## config.mk

```make
export PLATFORM = asap7
export DESIGN_NAME = alu_op_sequencer
export DESIGN_NICKNAME = d
export VERILOG_FILES = /design/src/rtl/alu_seq_pkg.sv /design/src/rtl/alu_op_decode.sv /design/src/rtl/alu_op_sequencer.sv
export SDC_FILE = /design/constraint.sdc
export NUM_CORES = 1
export LEC_CHECK = 0
export BUFFER_PORTS_ARGS = -buffer_cell BUFx2_ASAP7_75t_R
export CAP_MARGIN = 20
export CORE_ASPECT_RATIO = 1.1
export CORE_UTILIZATION = 50
export CORNER = BC
export CTS_CLUSTER_SIZE = 20
export DETAILED_ROUTE_END_ITERATION = 6
export GPL_ROUTABILITY_DRIVEN = 0
export GPL_TIMING_DRIVEN = 0
export PLACE_DENSITY = 0.82
export REMOVE_ABC_BUFFERS = 1
export SLEW_MARGIN = 20
export SYNTH_ARGS = -nofsm -noshare
export SYNTH_HDL_FRONTEND = slang
export SYNTH_SLANG_ARGS = --single-unit
```

## constraint.sdc

```tcl
# times in ps, capacitances in fF
create_clock -name clock -period 190 [get_ports clock]
set_input_delay 19 -clock clock [delete_from_list [all_inputs] [get_ports clock]]
set_output_delay 19 -clock clock [all_outputs]
set_load 2 [all_outputs]
```

## src/rtl/alu_seq_pkg.sv

```systemverilog
`default_nettype none
// ============================================================================
// Module      : alu_seq_pkg
// Description : Shared opcode/state types and helpers for the ALU op sequencer.
// Revision    : 1.0 - initial release
// ============================================================================
package alu_seq_pkg;

  localparam int ALU_OP_COUNT = 12;

  typedef enum logic [3:0] {
    ALU_OP_ADD = 4'd0,
    ALU_OP_SUB = 4'd1,
    ALU_OP_MUL = 4'd2,
    ALU_OP_DIV = 4'd3,
    ALU_OP_SHR = 4'd4,
    ALU_OP_SHL = 4'd5,
    ALU_OP_ROR = 4'd6,
    ALU_OP_ROL = 4'd7,
    ALU_OP_AND = 4'd8,
    ALU_OP_OR  = 4'd9,
    ALU_OP_NEG = 4'd10,
    ALU_OP_NOT = 4'd11
  } alu_op_e;

  typedef enum logic [1:0] {
    IDLE = 2'd0,
    EXEC = 2'd1,
    DONE = 2'd2
  } seq_state_e;

  function automatic int maxOf(input int a, input int b);
    return (a > b) ? a : b;
  endfunction

endpackage
`default_nettype wire

```

## src/rtl/alu_op_decode.sv

```systemverilog
`default_nettype none
// ============================================================================
// Module      : alu_op_decode
// Description : Binary opcode to one-hot ALU control, settle latency, legality.
// Revision    : 1.0 - initial release
// ============================================================================
module alu_op_decode
  import alu_seq_pkg::*;
#(
  parameter int MUL_LAT = 2,
  parameter int DIV_LAT = 4,
  parameter int CNT_W   = 3
) (
  input  logic [3:0]              i_op,
  output logic [ALU_OP_COUNT-1:0] o_ctrl,
  output logic [CNT_W-1:0]        o_lat,
  output logic                    o_legal
);

  always_comb begin
    o_legal = (i_op < 4'(ALU_OP_COUNT));
    o_ctrl  = '0;
    if (o_legal) begin
      o_ctrl = {{(ALU_OP_COUNT-1){1'b0}}, 1'b1} << i_op;
    end
    case (i_op)
      ALU_OP_MUL: o_lat = CNT_W'(MUL_LAT);
      ALU_OP_DIV: o_lat = CNT_W'(DIV_LAT);
      default:    o_lat = CNT_W'(1);
    endcase
  end

endmodule
`default_nettype wire

```

## src/rtl/alu_op_sequencer.sv

```systemverilog
`default_nettype none
// ============================================================================
// Module      : alu_op_sequencer
// Description : Issues one op to the combinational ALU, holds it for the
//               op latency, captures Z low/high into a valid/ready response.
//               Optional macro ALU_SEQ_DIV0_TRAP_EN traps DIV by zero.
// Revision    : 1.0 - initial release
// ============================================================================
module alu_op_sequencer
  import alu_seq_pkg::*;
#(
  parameter int MUL_LAT = 2,
  parameter int DIV_LAT = 4
) (
  input  logic                    clock,
  input  logic                    clear_n,
  input  logic                    req_valid,
  output logic                    req_ready,
  input  logic [3:0]              req_op,
  input  logic [31:0]             req_a,
  input  logic [31:0]             req_b,
  output logic [ALU_OP_COUNT-1:0] alu_ctrl,
  output logic [31:0]             alu_a,
  output logic [31:0]             alu_b,
  input  logic [31:0]             alu_zlow,
  input  logic [31:0]             alu_zhigh,
  output logic                    rsp_valid,
  input  logic                    rsp_ready,
  output logic [31:0]             rsp_zlow,
  output logic [31:0]             rsp_zhigh,
  output logic                    rsp_err
);

  localparam int CNT_W = $clog2(maxOf(MUL_LAT, DIV_LAT) + 1);

  seq_state_e              r_state;
  logic [CNT_W-1:0]        r_cnt;
  logic [ALU_OP_COUNT-1:0] w_ctrl;
  logic [CNT_W-1:0]        w_lat;
  logic                    w_legal;
  logic                    w_trap;
  logic                    w_go;

  alu_op_decode #(
    .MUL_LAT (MUL_LAT),
    .DIV_LAT (DIV_LAT),
    .CNT_W   (CNT_W)
  ) u_decode (
    .i_op    (req_op),
    .o_ctrl  (w_ctrl),
    .o_lat   (w_lat),
    .o_legal (w_legal)
  );

`ifdef ALU_SEQ_DIV0_TRAP_EN
  assign w_trap = (req_op == ALU_OP_DIV) && (req_b == 32'd0);
`else
  assign w_trap = 1'b0;
`endif

  assign w_go = w_legal && !w_trap;

  // Handshake flags come from state only, so no input-to-output comb path.
  assign req_ready = (r_state == IDLE);
  assign rsp_valid = (r_state == DONE);

  always_ff @(posedge clock or negedge clear_n) begin
    if (!clear_n) begin
      r_state   <= IDLE;
      r_cnt     <= '0;
      alu_ctrl  <= '0;
      alu_a     <= '0;
      alu_b     <= '0;
      rsp_zlow  <= '0;
      rsp_zhigh <= '0;
      rsp_err   <= 1'b0;
    end else begin
      case (r_state)
        IDLE: begin
          if (req_valid) begin
            alu_a <= req_a;
            alu_b <= req_b;
            if (w_go) begin
              alu_ctrl <= w_ctrl;
              r_cnt    <= w_lat - CNT_W'(1);
              r_state  <= EXEC;
            end else begin
              alu_ctrl  <= '0;
              rsp_zlow  <= '0;
              rsp_zhigh <= '0;
              rsp_err   <= 1'b1;
              r_state   <= DONE;
            end
          end
        end
        EXEC: begin
          if (r_cnt != '0) begin
            r_cnt <= r_cnt - CNT_W'(1);
          end else begin
            rsp_zlow  <= alu_zlow;
            rsp_zhigh <= alu_zhigh;
            rsp_err   <= 1'b0;
            alu_ctrl  <= '0;
            r_state   <= DONE;
          end
        end
        DONE: begin
          if (rsp_ready) begin
            r_state <= IDLE;
          end
        end
        default: r_state <= IDLE;
      endcase
    end
  end

endmodule
`default_nettype wire

```

==> results of run 1 <==
## what timing repair did
item,in CTS,in global routing
cloned,10,0
endpoints found under the hold margin,172,106
setup buffers,12,1
pin swaps,3,3
setup endpoints to repair,130,52
hold buffers,227,171
gates resized for setup,8,8
## state kept, by name, indices dropped and copies added, names as in the netlist
signal     flops
r_state        2
rsp_err        1
alu_a         32
rsp_zhigh     32
alu_b         32
r_cnt          3
alu_ctrl      12
rsp_zlow      32
## power breakdown
part           switching (W)  leakage (nW)  internal (W)  total [W]
clock network       0.000467          4.90      0.000719    0.00119
registers           0.000323          16.3       0.00178    0.00211
logic                0.00167          49.8       0.00145    0.00312
## worst min-delay path, cell delays in order
cell and delay, ps:
BUFx2 10, BUFx2 12, BUFx4 20, BUFx16f 18
## metal layers
layer,up-vias,global-route usage
M7,-,0
M6,0,0
M2,5132,0.2900
M5,0,0.05394
M3,1433,0.3004
M4,223,0.07063
M1,3418,-
## layout by cell type, fill, tap and decap left out, types with 2 or more instances in the layout
cell type and n:
AOI21x1 4, NOR2x1 67, TIEHIx1 146, OA211x2 4, AND4x1 7, BUFx4 2
INVx4 3, AND5x1 2, AO32x1 65, INVx1 147, BUFx12 5, AND2x2 2
OA21x2 8, BUFx3 12, AO21x1 77, BUFx16f 3, AND3x1 5, NOR2x2 2
DFFASRHQNx1 146, AND3x4 3, INVx3 3, BUFx2 675, AND3x2 2, BUFx10 16
NAND2x1 2, BUFx6f 2
## through the flow
stage,setup TNS [ps],worst slack (ps),cell area (µm²)
after global placement,-31720,-408.7,115.9
after CTS,0,1.633,141.6
final,-800.5,-36.35,154.1
after detailed placement,-5270,-53.08,117.3
after floorplan,-23737,-358.7,92.61
after global routing,-461.3,-21.37,154.1
## kinds of logic after synthesis
| family | after synthesis |
|---|---|
| compound gates | 154 |
| buf+inv | 189 |
| flops | 146 |
| other cells | 1 |
| simple gates | 94 |
## worst max path at each step
stage	start	to	slack, ps	cells past startpoint
floorplan	r_state[1]	alu_ctrl[0]	-359	3
global placement	r_state[1]	alu_ctrl[9]	-409	3
detailed placement	r_state[1]	rsp_zlow[14]	-53	4
CTS	r_state[1]	rsp_valid	2	4
global route	r_state[0]	alu_b[26]	-21	5
finish	r_state[0]	alu_b[0]	-36	5
## area by class of cell
cell class,count,area [µm²],share of cell area
Clock buffer,24,4.782,0.03103
Clock inverter,6,0.4957,0.003217
Inverter,149,6.634,0.04305
Multi-Input combinational cell,258,25.95,0.1684
Sequential cell,146,55.35,0.3591
Tap cell,102,2.974,0.01930
Tie cell,146,6.386,0.04144
Timing Repair Buffer,692,51.54,0.3344
==> flow_summary.yaml, run 1 <==
logic_synthesis:
  synth-seq-cells: 146
  avgSynthCellArea_um2: 0.1541
  synth_comb_area_leader: "compound AO/OA/AOI/OAI gates"
  synth_ff_type: "DFFASRHQNx1"
  yosysTopAreaCellShare: 0.6150
  syn-instance-count: 584
  synth_area_leaders: "DFFASRHQNx1 62%, AO32x1 8.4%, AO21x1 7.5%"
  yosysMostFrequentCell: "INVx1"
  synth_compound_area_frac: 0.1761
  synth_cell_types: 24
  yosys.area_share.simple: 0.09413
  synth.top_cells.by_count: "148 x INVx1, 146 x DFFASRHQNx1, 77 x AO21x1, 69 x NOR2x1, 65 x AO32x1"
  yosysTopAreaCell: "DFFASRHQNx1"
  yosysWarnings: 1
  synth-seq-area-share: 0.6150
  netlist_area_um2: 89.99
  synth_fa_ha_area_frac: 0
  synth_xor_area_frac: 0
  ys_async_sr_fraction: 1.000
final_layout:
  areaGrowthSynthToFinish_pct: 71.26
  n_fill_cell: 487
  drive_above_1_share: 0.5271
  layout.nets: 1546
  final_util: 0.8782
  n_antenna_cell: 0
  layout.cells.non_filler: 1523
sta:
  finalWorstSetupSlack_ps: -36.35
  slew_headroom: 0.3766
  finalSetupViolCount: 46
  finalCritPeriodShare: 1.191
  min_period_ps: 226.4
  worstMarginPinSlew_ps: 199.5
  rsz0062_at_grt: "yes"
  finalHoldViolCount: 0
  clock_skew_ps: 4.134
  final_max_slew_viol_count: 0
  timing.fmax_ghz: 4.418
  hold_slack_ps: 0.6391
drt:
  drtIter0Drc: 389
  firstDrtPassIters: 4
  route.m4.wl_um: 665
  wirelength_m2_um: 872
  wl_mm: 3.640
  wl_m3_mm: 1.902
  via_per_inst: 6.701
  avgRoutedWirePerCell_um: 2.390
  dr.max_layer_used: "M5"
  ant_nets: 0
  vias: 10210
  post-route-drc-count: 0
clock_tree:
  clock-root-buffer: "BUFx4"
  cts_buffers: 17
  clkLatencyLatePin_ps: 62
  clockBufferDepth: 2
  cts_num_sinks: 146
  clk_pin_slew_ps: 12
  htree_levels: 4
  cts_tree: "built"
pwr:
  p_leak_nw: 71.00
  totalPowerFinal_w: 0.006416
  vdd_drop_max_v: 0.01299
  p_per_area_nw_per_um2: 41630
critical_path:
  worstRegToRegCells: 5
  slowest_delay_ps: 50
  crit_fanout: 96
  crit_chain: "AND3x4, BUFx16f, NOR2x1, AO21x1, BUFx2"
  crit_path_end_kind: "flop"
  r2r-end: "alu_b[0]"
  cp_slowest_cell: "DFFASRHQNx1"
  worstPathArrival_ps: 273
  cp_num_buf_inv: 2
  reg2reg_from: "r_state[0]"
  crit_family: "flip-flops"
  cp-start-kind: "flop"
  crit_required_ps: 237
  r2r_slack_ps: -36
  worstSetupPathType: "flop to flop"
floorplan:
  die_h_um: 16.07
  die_width_um: 14.79
  rows: 51
  core_um2: 175.5
  die-area_um2: 237.7
  start_util: 0.5128
  ios: 279
place:
  dp_hpwl_mm: 1.523
  portBuffers: 278
  placed_cells: 1073
grt:
  grt_overflow: 0
  grt_pass1_vias: 8268
  grt_usage: 0.1452
  grt_pass1_wl_mm: 4.360
  grt_max_degree: 65
run_status:
  violations: "setup timing"
  status: "finished with violations"
job:
  cap_violations: 0
min_path:
  hp-class: "primary input to async pin"
(Power assumes the default switching activity.)
==> run 2: changes to the inputs <==
Settings changed: ABC_AREA set to 1, CELL_PAD_IN_SITES_DETAIL_PLACEMENT set to 1, CELL_PAD_IN_SITES_GLOBAL_PLACEMENT set to 1, CORE_UTILIZATION 50 to 39, PLACE_DENSITY 0.82 to unset, PLACE_DENSITY_LB_ADDON set to 0.1.
==> flow_summary.yaml, run 2 <==
sta:
  worstMarginPinSlew_ps: 157.7
  finalHoldViolCount: 0
  rsz0062_at_grt: "yes"
  finalSetupViolCount: 25
  final_max_slew_viol_count: 0
  finalCritPeriodShare: 1.021
  finalWorstSetupSlack_ps: -4.010
  fin_setup_tns_ps: -28.26
  min_period_ps: 194.0
  timing.fmax_ghz: 5.154
  slew_headroom: 0.5072
  clock_skew_ps: 3.856
final_layout:
  areaGrowthSynthToFinish_pct: 75.19
  layout_common_cells: "695 x BUFx2, 214 x INVx1, 146 x DFFASRHQNx1, 146 x TIEHIx1, 79 x AO21x1"
  n_antenna_cell: 0
  seqCellArea_um2: 55.35
  layout.nets: 1675
  n_fill_cell: 2075
  final_common_cell: "BUFx2"
  fin_area_um2: 168.8
  drive_above_1_share: 0.5290
  multi_input_area_um2: 30.11
drt:
  post-route-drc-count: 0
  wl_mm: 4.110
  ant_nets: 0
  vias: 10340
  via_per_inst: 6.185
  drtIter0Drc: 173
  firstDrtPassIters: 4
  avgRoutedWirePerCell_um: 2.458
logic_synthesis:
  synth_compound_area_frac: 0.1787
  syn-instance-count: 664
  yosysTopAreaCell: "DFFASRHQNx1"
  synth_area_leaders: "DFFASRHQNx1 57%, OAI22x1 10%, INVx1 9.8%"
  netlist_area_um2: 96.36
  avgSynthCellArea_um2: 0.1451
  yosysWarnings: 1
  yosys.area_share.simple: 0.1092
  yosysTopAreaCellShare: 0.5744
  synth_comb_area_leader: "compound AO/OA/AOI/OAI gates"
  synth_xor_area_frac: 0.001664
  yosysMostFrequentCell: "INVx1"
  synth_cell_types: 24
  ys_async_sr_fraction: 1.000
  synth-seq-area-share: 0.5744
  synth.top_cells.by_count: "215 x INVx1, 146 x DFFASRHQNx1, 86 x NOR2x1, 79 x AO21x1, 66 x OAI22x1"
  synth-seq-cells: 146
  synth_ff_type: "DFFASRHQNx1"
  synth_fa_ha_area_frac: 0
grt:
  grt_usage: 0.1179
  use_m2: 0.2339
  busiest_layer: "M3"
  grt_max_degree: 56
  grt_pass1_vias: 8673
  grt_util_m3: 0.2536
  grt_overflow: 0
  grt_pass1_wl_mm: 4.644
  m4_usage: 0.04781
critical_path:
  crit_fanout: 8
  r2r_slack_ps: -4
  crit_path_end_kind: "flop"
  worstPathArrival_ps: 241
  cp_num_buf_inv: 2
  reg2reg_from: "r_state[1]"
  worstRegToRegCells: 6
  cp-start-kind: "flop"
  worstSetupPathType: "flop to flop"
  slowest_delay_ps: 49
  crit_family: "simple AND/OR/NAND/NOR gates"
  crit_chain: "NAND2x1, NOR2x2, BUFx16f, BUFx12f, NOR2x1, AO21x1"
  crit_required_ps: 237
  r2r-end: "alu_a[4]"
  cp_slowest_cell: "DFFASRHQNx1"
min_path:
  min_to: "rsp_zlow[29]"
  min-delay-start: "alu_zlow[29]"
  hold-path-cell-count: 6
  hp-class: "primary input to flop"
place:
  dp_hpwl_mm: 1.823
  portBuffers: 278
  postPlaceCellArea_um2: 126.7
pwr:
  vdd_drop_max_v: 0.01427
  p_per_area_nw_per_um2: 41540
  p_leak_nw: 81.52
floorplan:
  ios: 279
  start_util: 0.3977
  die_width_um: 16.99
  die_h_um: 18.49
  die-area_um2: 314.0
  rows: 60
  core_um2: 242.3
clock_tree:
  clk_pin_slew_ps: 15
  cts_tree: "built"
  htree_levels: 4
  clock-root-buffer: "BUFx4"
  cts_num_sinks: 146
  clockBufferDepth: 2
  cts_buffers: 17
  clkLatencyLatePin_ps: 63
run_status:
  status: "finished with violations"
  violations: "setup timing"
job:
  cap_violations: 0
-- run 2: cell types whose count changed in the layout (fill, tap and decap cells not counted), sizes merged, moves of 7 or more --
cell / delta
NOR2: +20
NAND2: +9
OA21: -7
AO32: -65
BUF: +43
INV: +73
AND4: -7
OAI22: +66
-- run 2: routing by layer --
metal  wire, µm  up-vias
M7            0        -
M2         1260     5724
M3         2248      856
M6            3        0
M5          160        2
M4          437      169
M1            -     3590
-- run 2: area by class of cell --
cell class / count / area share
Timing Repair Buffer: 739 / 0.3463
Sequential cell: 146 / 0.3279
Multi-Input combinational cell: 271 / 0.1784
Inverter: 218 / 0.05726
Tie cell: 146 / 0.03783
Clock buffer: 20 / 0.02220
Tap cell: 120 / 0.02073
Clock inverter: 12 / 0.009501
-- run 2: stage by stage --
step	hold slack [ps]	power, W	cells	setup slack (ps)	util
global route	-0.2035	0.007184	1672	-8.657	0.6966
CTS	-31.99	0.006463	1490	-2.064	0.6315
floorplan	2.097	0.004075	778	-305.1	-
global placement	32.26	0.004734	1176	-349.1	0.5078
detailed placement	32.58	0.005099	1188	-63.61	0.5230
finish	2.224	0.007013	1672	-4.010	0.6966
-- run 2: how the worst max path moves through the flow --
stage	from	end	slack, ps	cells past startpoint
floorplan	r_state[1]	alu_ctrl[2]	-305	6
global route	r_state[1]	alu_a[4]	-9	6
detailed placement	r_state[1]	alu_ctrl[4]	-64	7
global placement	r_state[1]	alu_ctrl[8]	-349	6
CTS	r_state[0]	alu_b[20]	-2	6
finish	r_state[1]	alu_a[4]	-4	6
-- run 2: power by group --
group / switching [W] / total (W) / internal, W
logic: 0.00184 / 0.00350 / 0.00166
registers: 0.000541 / 0.00240 / 0.00186
clock network: 0.000526 / 0.00112 / 0.000591
-- run 2: timing repair --
action                                 CTS  global route
hold buffers                           251           167
pin swaps                                5             7
endpoints found under the hold margin  181           132
setup endpoints to repair              130           129
gates resized for setup                 13            43
setup buffers                           13            11
gates cloned                             7             6
-- run 2: cell families (layout without fill, tap and decap cells) --
group | Yosys count | count (layout)
xor+xnor | 1 | 1
other cells | 1 | 146
compound gates | 151 | 151
flops | 146 | 146
buf+inv | 249 | 989
simple gates | 116 | 119
-- run 2: tightest hold or removal path: stages --
cell	delay, ps
BUFx2	11
BUFx2	12
BUFx2	12
INVx1	5
BUFx2	13
OAI22x1	6
==> run 3: changes to the inputs <==
Settings changed: ABC_AREA 1 to unset.
==> flow_summary.yaml, run 3 (same netlist as run 1, synthesis figures left out) <==
run_status:
  status: "finished with violations"
  violations: "setup timing"
floorplan:
  rows: 58
  start_util: 0.3986
  ios: 279
  die-area_um2: 295.6
  core_um2: 225.8
  die_h_um: 17.93
  die_width_um: 16.48
critical_path:
  cp_num_buf_inv: 2
  cp_slowest_cell: "DFFASRHQNx1"
  r2r-end: "rsp_zhigh[6]"
  r2r_slack_ps: -25
  crit_fanout: 64
  worstPathArrival_ps: 268
  worstSetupPathType: "flop to flop"
  cp-start-kind: "flop"
  reg2reg_from: "r_state[1]"
  crit_required_ps: 243
  crit_chain: "BUFx3, BUFx6f, AND2x6, AO32x1"
  crit_family: "flip-flops"
  crit_path_end_kind: "flop"
  worstRegToRegCells: 4
  slowest_delay_ps: 58
clock_tree:
  clkLatencyLatePin_ps: 63
  clk_pin_slew_ps: 15
  clock-root-buffer: "BUFx4"
  cts_num_sinks: 146
  htree_levels: 4
  cts_tree: "built"
  cts_buffers: 17
  clockBufferDepth: 2
min_path:
  hp-class: "primary input to flop"
  min-delay-start: "req_a[20]"
  hold-path-cell-count: 5
  min_to: "alu_a[20]"
grt:
  grt_overflow: 0
  grt_max_degree: 65
  grt_usage: 0.1176
  grt_pass1_vias: 8342
  grt_pass1_wl_mm: 4.357
final_layout:
  layout.cells.non_filler: 1541
  seqCellArea_um2: 55.35
  final_common_cell: "BUFx2"
  areaGrowthSynthToFinish_pct: 72.75
  final_util: 0.6885
  drive_above_1_share: 0.5298
  layout.nets: 1550
  n_fill_cell: 1920
  multi_input_area_um2: 25.94
  n_antenna_cell: 0
  layout_common_cells: "675 x BUFx2, 147 x INVx1, 146 x DFFASRHQNx1, 146 x TIEHIx1, 77 x AO21x1"
job:
  cap_violations: 0
place:
  portBuffers: 278
  dp_hpwl_mm: 1.646
  placed_cells: 1087
  place_ws_ps: -56.19
sta:
  finalWorstSetupSlack_ps: -25.33
  fin_setup_tns_ps: -872.9
  final_max_slew_viol_count: 0
  finalCritPeriodShare: 1.133
  finalHoldViolCount: 0
  finalSetupViolCount: 83
  clock_skew_ps: 4.881
  worstMarginPinSlew_ps: 147.5
  rsz0062_at_grt: "yes"
  slew_headroom: 0.5391
  timing.fmax_ghz: 4.644
  min_period_ps: 215.3
drt:
  drtIter0Drc: 266
  via_per_inst: 6.415
  ant_nets: 0
  vias: 9885
  wl_mm: 3.793
  avgRoutedWirePerCell_um: 2.461
  post-route-drc-count: 0
  firstDrtPassIters: 4
pwr:
  p_leak_nw: 71.77
  vdd_drop_max_v: 0.01114
  p_per_area_nw_per_um2: 41260
## run 3: changes by cell type in the layout (fill, tap and decap cells not counted), sizes merged, moves of 2 or more
cell / delta
OAI21: -2
AOI21: +2
NAND2: -9
OAI22: -66
BUF: -41
INV: -70
AO32: +65
AND2: -3
NOR2: -20
OA21: +6
AND4: +7
AO21: -2
AND5: +2
OA211: +4
## run 3: where the power goes
part	leakage, nW	internal [W]	switching [W]
Combinational	51.0	0.00152	0.00167
Sequential	16.3	0.00178	0.000326
Clock	4.50	0.000624	0.000500
## run 3: routing by layer
layer / track usage / wire length [µm]
M3: 0.2538 / 2118
M2: 0.2302 / 1067
M5: 0.04447 / 181
M7: 0 / 0
M6: 0 / 0
M4: 0.04685 / 425
## run 3: how the worst max path moves through the flow
stage | cells after the start | endpoint | slack [ps] | start
final | 4 | rsp_zhigh[6] | -25 | r_state[1]
after global routing | 5 | alu_b[26] | -9 | r_state[1]
after CTS | 4 | rsp_zlow[1] | -9 | r_state[1]
after detailed placement | 4 | rsp_zhigh[17] | -56 | r_state[1]
after global placement | 3 | alu_ctrl[10] | -449 | r_state[1]
after floorplan | 3 | alu_ctrl[0] | -359 | r_state[1]
## run 3: timing repair
item / in CTS / in global routing
cloned: 3 / 7
gates resized for setup: 3 / 21
setup buffers: 13 / 1
pin swaps: 42 / 4
hold endpoints to repair: 185 / 99
endpoints found under the setup margin: 133 / 88
hold buffers: 227 / 173
## run 3: area by class of cell
type                       instances  area share
inverter                         149     0.04239
clock inverter                    10    0.007128
clock buffer                      20     0.02579
sequential                       146      0.3560
tap                              116     0.02176
timing repair buffer             698      0.3390
multi-input combinational        256      0.1669
tie                              146     0.04108
## run 3: worst min-delay path: cells and delay by family
| kind | cells | cell delay, ps |
|---|---|---|
| buffers and inverters | 4 | 47 |
| AO/OA/AOI/OAI | 1 | 14 |
## run 3: stage by stage
stage | cell area, µm² | hold WS, ps | total power [W]
after floorplan | 92.61 | 2.097 | 0.003752
after global placement | 116.3 | 33.72 | 0.004105
after detailed placement | 117.7 | 32.63 | 0.004542
after CTS | 141.1 | -30.64 | 0.006027
after global routing | 155.5 | 1.107 | 0.006573
final | 155.5 | 2.547 | 0.006414
